--- src/rtl/logic_e_array.sv ---
`default_nettype none
// ============================================================================
// Module      : logic_e_array
// Description : NUM_LE registered logic elements over a pool of primary inputs
//               and LE outputs, with a double-buffered configuration store.
//               Define LOGIC_E_ARRAY_FEEDBACK_EN to let LE outputs feed LEs.
// Revision    : 1.0 - initial release
// ============================================================================
module logic_e_array #(
  parameter int NUM_IN = 6,
  parameter int NUM_LE = 8
) (
  input  logic                                 clk,
  input  logic                                 rst_n,
  input  logic [NUM_IN-1:0]                    all_inputs,
  input  logic                                 eval_en,
  input  logic                                 cfg_start,
  input  logic                                 cfg_valid,
  input  logic [3+2*$clog2(NUM_IN+NUM_LE)-1:0] cfg_data,
  output logic                                 cfg_ready,
  output logic                                 cfg_done,
  output logic                                 busy,
  output logic [NUM_LE-1:0]                    le_out
);

  localparam int POOL     = NUM_IN + NUM_LE;
  localparam int SEL_W    = $clog2(POOL);
  localparam int LE_CFG_W = 3 + 2 * SEL_W;
  localparam int EXT_W    = 1 << SEL_W;
  localparam int CNT_W    = (NUM_LE > 1) ? $clog2(NUM_LE) : 1;
  localparam logic [CNT_W-1:0] LAST_BEAT = CNT_W'(NUM_LE - 1);

  typedef enum logic [0:0] {
    ST_IDLE = 1'b0,
    ST_LOAD = 1'b1
  } state_t;

  state_t              r_state;
  logic [CNT_W-1:0]    r_count;
  logic [LE_CFG_W-1:0] r_active [NUM_LE];
  logic [LE_CFG_W-1:0] r_shadow [NUM_LE];
  logic [NUM_LE-1:0]   r_le_out;
  logic                r_cfg_ready;
  logic                r_cfg_done;
  logic                r_busy;

  logic [EXT_W-1:0]    w_pool;
  logic [NUM_LE-1:0]   w_le_next;

  // Pool is zero-padded to a power of two so out-of-range selectors read 0.
  always_comb begin
    w_pool = '0;
    w_pool[NUM_IN-1:0] = all_inputs;
`ifdef LOGIC_E_ARRAY_FEEDBACK_EN
    w_pool[POOL-1:NUM_IN] = r_le_out;
`endif
  end

  for (genvar k = 0; k < NUM_LE; k++) begin : g_le
    logic [2:0]       w_func;
    logic [SEL_W-1:0] w_sel_a;
    logic [SEL_W-1:0] w_sel_b;
    logic             w_a;
    logic             w_b;
    logic             w_res;

    assign w_func  = r_active[k][2:0];
    assign w_sel_a = r_active[k][3 +: SEL_W];
    assign w_sel_b = r_active[k][3+SEL_W +: SEL_W];
    assign w_a     = w_pool[w_sel_a];
    assign w_b     = w_pool[w_sel_b];

    always_comb begin
      w_res = 1'b0;
      case (w_func)
        3'd0:    w_res = w_a & w_b;
        3'd1:    w_res = w_a | w_b;
        3'd2:    w_res = ~w_a;
        3'd3:    w_res = w_a ^ w_b;
        3'd4:    w_res = ~(w_a ^ w_b);
        3'd5:    w_res = ~(w_a & w_b);
        3'd6:    w_res = ~(w_a | w_b);
        default: w_res = w_a;
      endcase
    end

    assign w_le_next[k] = w_res;
  end

  always_ff @(posedge clk or negedge rst_n) begin
    if (!rst_n) begin
      r_le_out <= '0;
    end else if (eval_en) begin
      r_le_out <= w_le_next;
    end
  end

  always_ff @(posedge clk or negedge rst_n) begin
    if (!rst_n) begin
      r_state     <= ST_IDLE;
      r_count     <= '0;
      r_cfg_ready <= 1'b0;
      r_cfg_done  <= 1'b0;
      r_busy      <= 1'b0;
      for (int k = 0; k < NUM_LE; k++) begin
        r_active[k] <= '0;
        r_shadow[k] <= '0;
      end
    end else begin
      r_cfg_done <= 1'b0;
      case (r_state)
        ST_IDLE: begin
          if (cfg_start) begin
            r_state     <= ST_LOAD;
            r_count     <= '0;
            r_cfg_ready <= 1'b1;
            r_busy      <= 1'b1;
          end
        end
        ST_LOAD: begin
          // A restart wins over a beat presented in the same cycle.
          if (cfg_start) begin
            r_count <= '0;
          end else if (cfg_valid) begin
            r_shadow[r_count] <= cfg_data;
            if (r_count == LAST_BEAT) begin
              for (int k = 0; k < NUM_LE - 1; k++) begin
                r_active[k] <= r_shadow[k];
              end
              r_active[NUM_LE-1] <= cfg_data;
              r_state     <= ST_IDLE;
              r_count     <= '0;
              r_cfg_ready <= 1'b0;
              r_busy      <= 1'b0;
              r_cfg_done  <= 1'b1;
            end else begin
              r_count <= r_count + 1'b1;
            end
          end
        end
        default: r_state <= ST_IDLE;
      endcase
    end
  end

  assign le_out    = r_le_out;
  assign cfg_ready = r_cfg_ready;
  assign cfg_done  = r_cfg_done;
  assign busy      = r_busy;

endmodule
`default_nettype wire
--- config.mk ---
export PLATFORM = ihp-sg13g2
export DESIGN_NAME = logic_e_array
export DESIGN_NICKNAME = d
export VERILOG_FILES = /design/src/rtl/logic_e_array.sv
export SDC_FILE = /design/constraint.sdc
export NUM_CORES = 1
export LEC_CHECK = 0
export BUFFER_PORTS_ARGS = -buffer_cell sg13g2_buf_2
export CAP_MARGIN = 20
export CORE_ASPECT_RATIO = 1.5
export CORE_MARGIN = 22
export CORE_UTILIZATION = 30
export CTS_BUF_LIST = sg13g2_buf_8
export CTS_CLUSTER_DIAMETER = 120
export DETAILED_ROUTE_END_ITERATION = 12
export PLACE_DENSITY = 0.45
export SLEW_MARGIN = 30
export SYNTH_ARGS = -nofsm -noshare
export SYNTH_HDL_FRONTEND = slang
export SYNTH_SLANG_ARGS = --single-unit
export TNS_END_PERCENT = 1
--- constraint.sdc ---
create_clock -name clk -period 3.3 [get_ports clk]
set_input_delay 0 -clock clk [delete_from_list [all_inputs] [get_ports clk]]
set_output_delay 0 -clock clk [all_outputs]
set_load 0.05 [all_outputs]
==> flow_summary.toml, run 1 <==
[yosys]
ys_ff_latch = 179
synth_area_leader_cell = "dfrbpq_1"
synth_seq_area_share = 0.555
yosys_most_used_dff = "dfrbpq_1"
yosys_warnings = 1
synth_top_area_frac = 0.555
synth.area.top_cells = "dfrbpq_1 56%, mux2_1 19%, mux4_1 3.9%"
synthesis.nets = 717
avgSynthCellArea_um2 = 22.7
synth.cell_area_um2 = 15800
synth.distinct_cells = 35
syn_inst = 695

[place]
place.gp.congestion = 0.483
dpl_cell_area_um2 = 15700
dpl.hpwl_um = 22700
io_buffer_count = 32

[floorplanning]
core-area_um2 = 52400
io_pins = 33
die_w_um = 231
dieArea_um2 = 75200
n_tap_cell = 0
initial_core_util = 0.302
die_height_um = 325
rows = 74

[clock_tree]
cts_tree = "built"
clockBufferDepth = 3
clkSinkCount = 179
insertion_delay_ns = 0.31
root_buffer = "buf_8"
numCtsBuffers = 49
post_cts_resized = 0
cts.clk_slew.worst_paths_ns = 0.03
htree_num_levels = 5
post-cts-setup-buffers = 0

[pwr]
totalPowerFinal_mw = 5.31
powerDensity_nw_per_um2 = 309
p_int_mw = 4.43
p_sw_uw = 878
cellLeakagePower_nw = 2290
seqPwrFrac = 0.612
p_sw_frac = 0.165
vdd_drop_max_v = 0.00283
clockPowerShare = 0.330
combPwrFrac = 0.058

[job]
cap_violations = 0

[final_layout]
layout_commonest_cell = "dfrbpq_1"
fin_util = 0.328
area_growth_pct = 8.74
layout-drive-gt1-share = 0.111
stdcell_area_um2 = 17200
fillers = 3354
final_cell_mix = "179 x dfrbpq_1, 164 x mux2_1, 72 x buf_1, 49 x buf_8, 46 x nand2_1"
nets = 834
antenna_cells = 0

[detailed_routing]
routed_via_density = 6.84
wl_per_cell_um = 37.1
route.detailed.drc = 0
num_vias = 5631
antenna_left = 0
routed_wl_um = 30600
firstDrtPassIters = 4
drt_iter0_drc = 264

[setup_path]
cp.arrival_ns = 1.98
path_class = "reg2reg"
critPathMaxFanout = 8
cp.required_ns = 3.49
critPathCaptureType = "flip-flop"
start_kind = "flip-flop"

[worst_hold_path]
hold_class = "in2async"

[global_route]
grt_overflow = 0
antenna_found_initial = 0
grt_max_degree = 17
grt_usage = 0.0550
grt_pass1_wl_um = 46400
grt_pass1_vias = 6187

[timing]
setup_viol = 0
fin_crit_sh = 0.542
maxSlewViolCount = 0
tightest_slew_ns = 0.388
holdWs_ns = 0.0679
finalCriticalPeriod_ns = 1.79
fmax_mhz = 559
fin_skew_ns = 0.00574
max_slew_margin = 0.845
finalSetupTns_ns = 0
rsz0062_at_grt = "no"
drv_fanout = 1
hold_violations = 0

[outcome]
status = "complete, but fails checks"
violations = "max-fanout violations"
what timing repair did:
| item | CTS | global route |
|---|---|---|
| hold endpoints to repair | 73 | 0 |
| endpoints found under the setup margin | 0 | 0 |
| hold buffers | 14 | 0 |
flip-flops by register name (all words and copies together), names as in the netlist:
signal / flops
r_shadow: 77
g_le.w_sel_a: 32
g_le.w_sel_b: 32
g_le.w_func: 24
le_out: 8
r_count: 3
cfg_done: 1
cfg_ready: 1
r_state: 1
cell type report:
class / instances / area [um2] / share of cell area
repair buffers: 118 / 1040 / 0.0606
multi-input cells: 442 / 6020 / 0.350
flip-flops and latches: 179 / 8770 / 0.511
clock buffers: 49 / 1160 / 0.0673
inverters: 22 / 122 / 0.00708
clock inverters: 13 / 70.8 / 0.00412
Yosys cell counts (2+ instances only):
master	n
nand4_1	15
mux4_1	16
nor2b_1	13
a22oi_1	12
buf_2	7
a21oi_1	7
nor4_1	6
and2_1	8
nor3_2	3
a21oi_2	2
buf_4	4
or2_1	5
nand2b_1	4
o21ai_1	27
and3_1	3
nand2_1	46
and4_1	3
mux2_1	164
buf_1	19
nand3_1	23
buf_16	5
xnor2_1	5
dfrbpq_1	179
buf_8	17
nand3b_1	6
nor3_1	21
nor2_1	44
inv_1	21
a221oi_1	4
routing by layer:
layer   GRT usage  share of wire  wire length, um
Metal2      0.140           0.56            17000
Metal3     0.0851           0.44            13400
Metal4   0.000289         0.0073              222
Metal5          0              0                0
final timing paths:
check,startpoint,to,slack (ns),cells after the start
min in group clk,eval_en,le_out[3],0.08,4
min reg2reg,r_shadow[23],g_le[5].w_func[1],0.28,2
max in group asynchronous,rst_n,g_le[4].w_func[2],2.36,5
max,r_count[0],g_le[7].w_sel_a[3],1.51,7
min,rst_n,r_shadow[87],0.07,2
max reg2reg,r_count[0],g_le[7].w_sel_a[3],1.51,7
logic make-up (layout without fill, tap and decap cells):
family / after synthesis / count (layout) / share of synthesized area
AOI/OAI and AO/OA: 52 / 52 / 0.0333
xor gates and xnor gates: 6 / 6 / 0.00551
and+or+nand+nor: 204 / 204 / 0.115
muxes: 180 / 180 / 0.227
buffers and inverters: 74 / 202 / 0.0639
DFF: 179 / 179 / 0.555
metrics by stage:
stage / setup slack [ns] / instances
6_report: 1.51 / 823
5_1_grt: 1.39 / 823
4_1_cts: 1.50 / 823
3_5_place_dp: 1.50 / 747
3_3_place_gp: 1.57 / 747
2_1_floorplan: 2.20 / 695
power groups by stage:
stage | clock (mW) | sequential [mW] | combinational [mW]
2_1_floorplan | 0 | 3.27 | 0.199
3_3_place_gp | 0 | 3.27 | 0.295
3_5_place_dp | 0 | 3.28 | 0.300
4_1_cts | 1.77 | 3.25 | 0.315
5_1_grt | 1.86 | 3.27 | 0.340
6_report | 1.75 | 3.25 | 0.310
critical path, cell delays in order (launching register included):
cell and delay, ns:
dfrbpq_1 0.22, nand3_1 0.16, nand2b_2 0.20, nor2_2 0.19, buf_1 0.19, buf_1 0.24, buf_1 0.27, mux2_1 0.21
Note: power is estimated with default switching activity, not from simulation.
==> run 2: changes to the inputs <==
Settings changed: PLACE_DENSITY 0.45 to 0.47.
Clock period 3.3 ns to 1.5 ns, I/O delays scaled along.
==> run 2 against run 1 <==
The run still ends with max-fanout violations unresolved; count of clock-buffer cells in the layout unchanged; wire length about the same; global-route usage about the same; maximum frequency increased by 35%; sequential power increased by 120%; largest cell class unchanged; largest power group unchanged.
==> flow_summary.toml, run 2 (same netlist as run 1, synthesis figures left out) <==
[detailed_routing]
wl_metal2_um = 17000
antenna_left = 0
route.detailed.drc = 0
num_vias = 5697
drt_iter0_drc = 175
metal3WireLength_um = 13100
firstDrtPassIters = 4
routed_wl_um = 30600
wl_metal4_um = 472
routed_via_density = 6.69
wl_per_cell_um = 35.9
routed.top_layer = "Metal4"

[place]
io_buffer_count = 32
place.gp.congestion = 0.482
dpl.cell_count = 774
dpl.hpwl_um = 23200

[final_layout]
regMostFlops = "r_shadow"
fin_util = 0.334
layout_commonest_cell = "dfrbpq_1"
final-instance-count-excl-fill = 851
largest_reg_flops = 77
layout-drive-gt1-share = 0.139
fillers = 3301
final_cell_mix = "179 x dfrbpq_1, 164 x mux2_1, 72 x buf_1, 55 x buf_2, 51 x buf_8"
antenna_cells = 0
nets = 862
area_growth_pct = 10.6

[timing]
maxSlewViolCount = 0
fin_crit_sh = 0.882
tightest_slew_ns = 0.306
hold_violations = 0
fmax_mhz = 756
drv_fanout = 1
rsz0062_at_grt = "no"
fin_skew_ns = 0.00830
max_slew_margin = 0.878
finalCriticalPeriod_ns = 1.32
finalSetupTns_ns = 0
setup_viol = 0

[job]
cap_violations = 0

[global_route]
grt_max_degree = 17
antenna_found_initial = 0
grt_overflow = 0
grt_usage = 0.0546
grt_pass1_wl_um = 45900
grt_pass1_vias = 6029

[pwr]
clockPowerShare = 0.329
cellLeakagePower_nw = 2290
seqPwrFrac = 0.612
totalPowerFinal_mw = 11.7
p_int_mw = 9.76
p_sw_mw = 1.94
vdd_drop_max_v = 0.0117
p_sw_frac = 0.166
combPwrFrac = 0.059
powerDensity_nw_per_um2 = 669

[setup_path]
path_buf_inv = 2
start_kind = "flip-flop"
crit_top_cell = "buf_2"
critPathMaxFanout = 8
critPathCaptureType = "flip-flop"
worst_path_max_delay_cell = "dfrbpq_1"
cp.required_ns = 1.70
critPathMaxStageDelay_ns = 0.21
crit_chain = "nand3_1 -> nand2b_2 -> nor2_2 -> buf_2 -> buf_2 -> mux2_1"
path_class = "reg2reg"
path_delay_family = "simple AND/OR/NAND/NOR gates"
cp.arrival_ns = 1.52

[clock_tree]
root_buffer = "buf_8"
post_cts_resized = 0
clockBufferDepth = 3
numCtsBuffers = 49
insertion_delay_ns = 0.32
cts_tree = "built"
cts.clk_slew.worst_paths_ns = 0.03
htree_num_levels = 5
clkSinkCount = 179

[floorplanning]
core-area_um2 = 52400
rows = 74
io_pins = 33
initial_core_util = 0.302
n_tap_cell = 0
die_w_um = 231
die_height_um = 325
dieArea_um2 = 75200

[worst_hold_path]
hold_class = "in2reg"

[outcome]
status = "complete, but fails checks"
violations = "max-fanout violations"
run 2: cell type report:
cell class                 instances  area [um2]  area share
sequential                       179        8770       0.502
timing repair buffer             146        1340      0.0768
clock buffer                      49        1160      0.0661
inverter                          22         122     0.00696
clock inverter                    13        70.8     0.00405
multi-input combinational        442        6020       0.344
run 2: tightest hold or removal path: cells and delay by family:
| family | cells | cell delay (ns) |
|---|---|---|
| buffers and inverters | 2 | 0.46 |
| AND/OR/NAND/NOR | 1 | 0.04 |
run 2: metal layers:
| layer | up-vias | GRT usage |
|---|---|---|
| Metal5 | - | 0 |
| Metal4 | 0 | 0 |
| Metal3 | 86 | 0.0847 |
| Metal2 | 2676 | 0.140 |
| Metal1 | 2935 | - |
run 2: path summary, 6_finish.rpt:
path	start	end	slack, ns	depth (start not counted)
max	r_count[0]	g_le[2].w_sel_b[2]	0.18	6
min	cfg_start	r_count[2]	0.22	3
max reg2reg	r_count[0]	g_le[2].w_sel_b[2]	0.18	6
min reg2reg	r_shadow[11]	g_le[6].w_func[0]	0.28	2
max in group asynchronous	rst_n	cfg_ready	0.61	5
min in group asynchronous	rst_n	g_le[5].w_sel_b[0]	0.41	3
run 2: power by group through the flow:
stage / registers (mW) / logic, mW / clock network [mW]
after global placement: 7.20 / 0.663 / 0
after CTS: 7.16 / 0.705 / 3.88
final: 7.15 / 0.694 / 3.85
after global routing: 7.18 / 0.761 / 4.09
after detailed placement: 7.21 / 0.677 / 0
after floorplan: 7.19 / 0.437 / 0
run 2: repair_timing:
action,4_1_cts,5_1_grt
setup buffers,0,0
hold buffers,14,1
endpoints found under the hold margin,80,1
run 2: metrics by stage:
stage | hold slack (ns) | setup slack [ns] | area, um2
floorplan | 0.0559 | 0.401 | 15800
global placement | 0.158 | 0.205 | 16000
detailed placement | 0.176 | 0.171 | 16000
CTS | 0.0172 | 0.171 | 17500
global route | 0.217 | 0.0916 | 17500
finish | 0.225 | 0.176 | 17500
==> run 3: changes to the inputs <==
Settings changed: REMOVE_ABC_BUFFERS from default to 1, TNS_END_PERCENT 1 to 50.
==> run 3 against run 2 <==
The flow still finishes with violations (max-fanout violations); sequential share of layout area grew 0.41 points; die area is the same; power shrank 0.38%; utilization shrank 0.27 points; critical path depth grew 2; non-clock buffer count shrank 20; cell count shrank 2.4%; via count shrank 2.3%; wire length shrank 6.1%; count of clock-buffer cells in the layout is the same; critical path type unchanged; largest cell class unchanged; largest power group unchanged.
==> flow_summary.toml, run 3 (same netlist as run 1, synthesis figures left out) <==
[outcome]
status = "complete, but fails checks"
violations = "max-fanout violations"

[timing]
fmax_mhz = 730
holdWs_ns = 0.0726
hold_violations = 0
finalCriticalPeriod_ns = 1.37
tightest_slew_ns = 0.277
maxSlewViolCount = 0
drv_fanout = 1
fin_crit_sh = 0.913
fin_skew_ns = 0.00657
setup_viol = 0
fin_ws_ns = 0.130
rsz0062_at_grt = "no"
max_slew_margin = 0.889

[setup_path]
crit_top_cell = "buf_2"
critPathMaxFanout = 8
path_class = "reg2reg"
ff2ff_path_depth = 8
critPathCaptureType = "flip-flop"
start_kind = "flip-flop"
r2r_end = "g_le[3].w_func[2]"
critPathMaxStageDelay_ns = 0.21
cp.arrival_ns = 1.55
crit_chain = "nand3_1 -> nand2b_2 -> nor2_2 -> buf_2 -> buf_2 -> buf_1 -> nand2_1 -> o21ai_1"
timing.rr.start = "r_count[0]"
ff2ff_setup_slack_ns = 0.13
path_delay_family = "simple AND/OR/NAND/NOR gates"
cp.required_ns = 1.68
path_buf_inv = 3
worst_path_max_delay_cell = "dfrbpq_1"

[final_layout]
area_growth_pct = 9.74
layout_commonest_cell = "dfrbpq_1"
largest_reg_flops = 77
fillers = 3306
nets = 842
layout-drive-gt1-share = 0.148
final_cell_mix = "179 x dfrbpq_1, 164 x mux2_1, 58 x buf_2, 51 x buf_8, 49 x buf_1"
antenna_cells = 0
seqCellArea_um2 = 8770
multiInputGateArea_um2 = 6020
regMostFlops = "r_shadow"

[floorplanning]
dieArea_um2 = 75200
io_pins = 33
die_w_um = 231
initial_core_util = 0.302
core-area_um2 = 52400
n_tap_cell = 0
die_height_um = 325
rows = 74

[clock_tree]
root_buffer = "buf_8"
cts.clk_slew.worst_paths_ns = 0.03
clockBufferDepth = 3
insertion_delay_ns = 0.31
htree_num_levels = 5
clkSinkCount = 179
numCtsBuffers = 49
cts_tree = "built"

[worst_hold_path]
min_delay_path_depth = 4
hp-start = "eval_en"
hold_end = "le_out[5]"
hold_class = "in2reg"

[pwr]
totalPowerFinal_mw = 11.7
vdd_drop_max_v = 0.00488
cellLeakagePower_nw = 2300
powerDensity_nw_per_um2 = 672

[detailed_routing]
routed_wl_um = 28700
firstDrtPassIters = 4
num_vias = 5568
wl_per_cell_um = 34.6
route.detailed.drc = 0
antenna_left = 0
drt_iter0_drc = 235
routed_via_density = 6.70

[global_route]
grt_pass1_vias = 6088
grt_pass1_wl_um = 44100
grt_overflow = 0
antenna_found_initial = 0
grt_usage = 0.0518
grt_max_degree = 17

[job]
cap_violations = 0

[place]
place.gp.congestion = 0.479
dpl.hpwl_um = 21400
io_buffer_count = 32
dpl_worst_slack_ns = 0.143
-- run 3: area by class of cell --
cell class / count / area share
sequential: 179 / 0.506
multi-input combinational: 442 / 0.347
clock inverter: 13 / 0.00408
clock buffer: 49 / 0.0667
timing repair buffer: 126 / 0.0692
inverter: 22 / 0.00701
-- run 3: power breakdown --
group	switching [mW]	total (mW)	internal [mW]
clock network	1.41	3.83	2.42
logic	0.333	0.679	0.346
registers	0.159	7.14	6.99
-- run 3: per-layer routing --
| metal | track usage | vias to the layer above | part of all wire | wire, um |
|---|---|---|---|---|
| Metal5 | 0 | - | 0 | 0 |
| Metal1 | - | 2905 | - | - |
| Metal2 | 0.137 | 2579 | 0.57 | 16500 |
| Metal3 | 0.0769 | 84 | 0.41 | 11700 |
| Metal4 | 0.000289 | 0 | 0.017 | 475 |
-- run 3: worst max-delay path by stage --
stage               startpoint           endpoint  slack, ns  cells past startpoint
floorplan           r_count[0]  g_le[0].w_func[1]      -0.95                      4
global placement    r_count[0]  g_le[3].w_func[2]       0.16                      8
detailed placement  r_count[0]  g_le[3].w_func[2]       0.14                      8
CTS                 r_count[0]  g_le[3].w_func[2]       0.13                      8
global route        r_count[0]  g_le[3].w_func[2]       0.02                      8
finish              r_count[0]  g_le[3].w_func[2]       0.13                      8
-- run 3: per-stage QoR --
| step | cell area [um2] | TNS [ns] | cells | utilization |
|---|---|---|---|---|
| after floorplan | 14900 | -83.78 | 643 | - |
| after global placement | 15900 | 0 | 756 | 0.304 |
| after detailed placement | 15900 | 0 | 756 | 0.304 |
| after CTS | 17300 | 0 | 831 | 0.331 |
| after global routing | 17300 | 0 | 831 | 0.331 |
| final | 17300 | 0 | 831 | 0.331 |
-- run 3: worst reg2reg max path, stage delays in order (launching register included) --
cell and delay (ns):
dfrbpq_1 0.21, nand3_1 0.14, nand2b_2 0.19, nor2_2 0.15, buf_2 0.17, buf_2 0.16
buf_1 0.12, nand2_1 0.07, o21ai_1 0.04
-- run 3: repair_timing --
| action | CTS | global route |
|---|---|---|
| hold buffers | 13 | 0 |
| setup buffers | 0 | 0 |
| resized for setup | 0 | 0 |
| endpoints found under the hold margin | 73 | 0 |
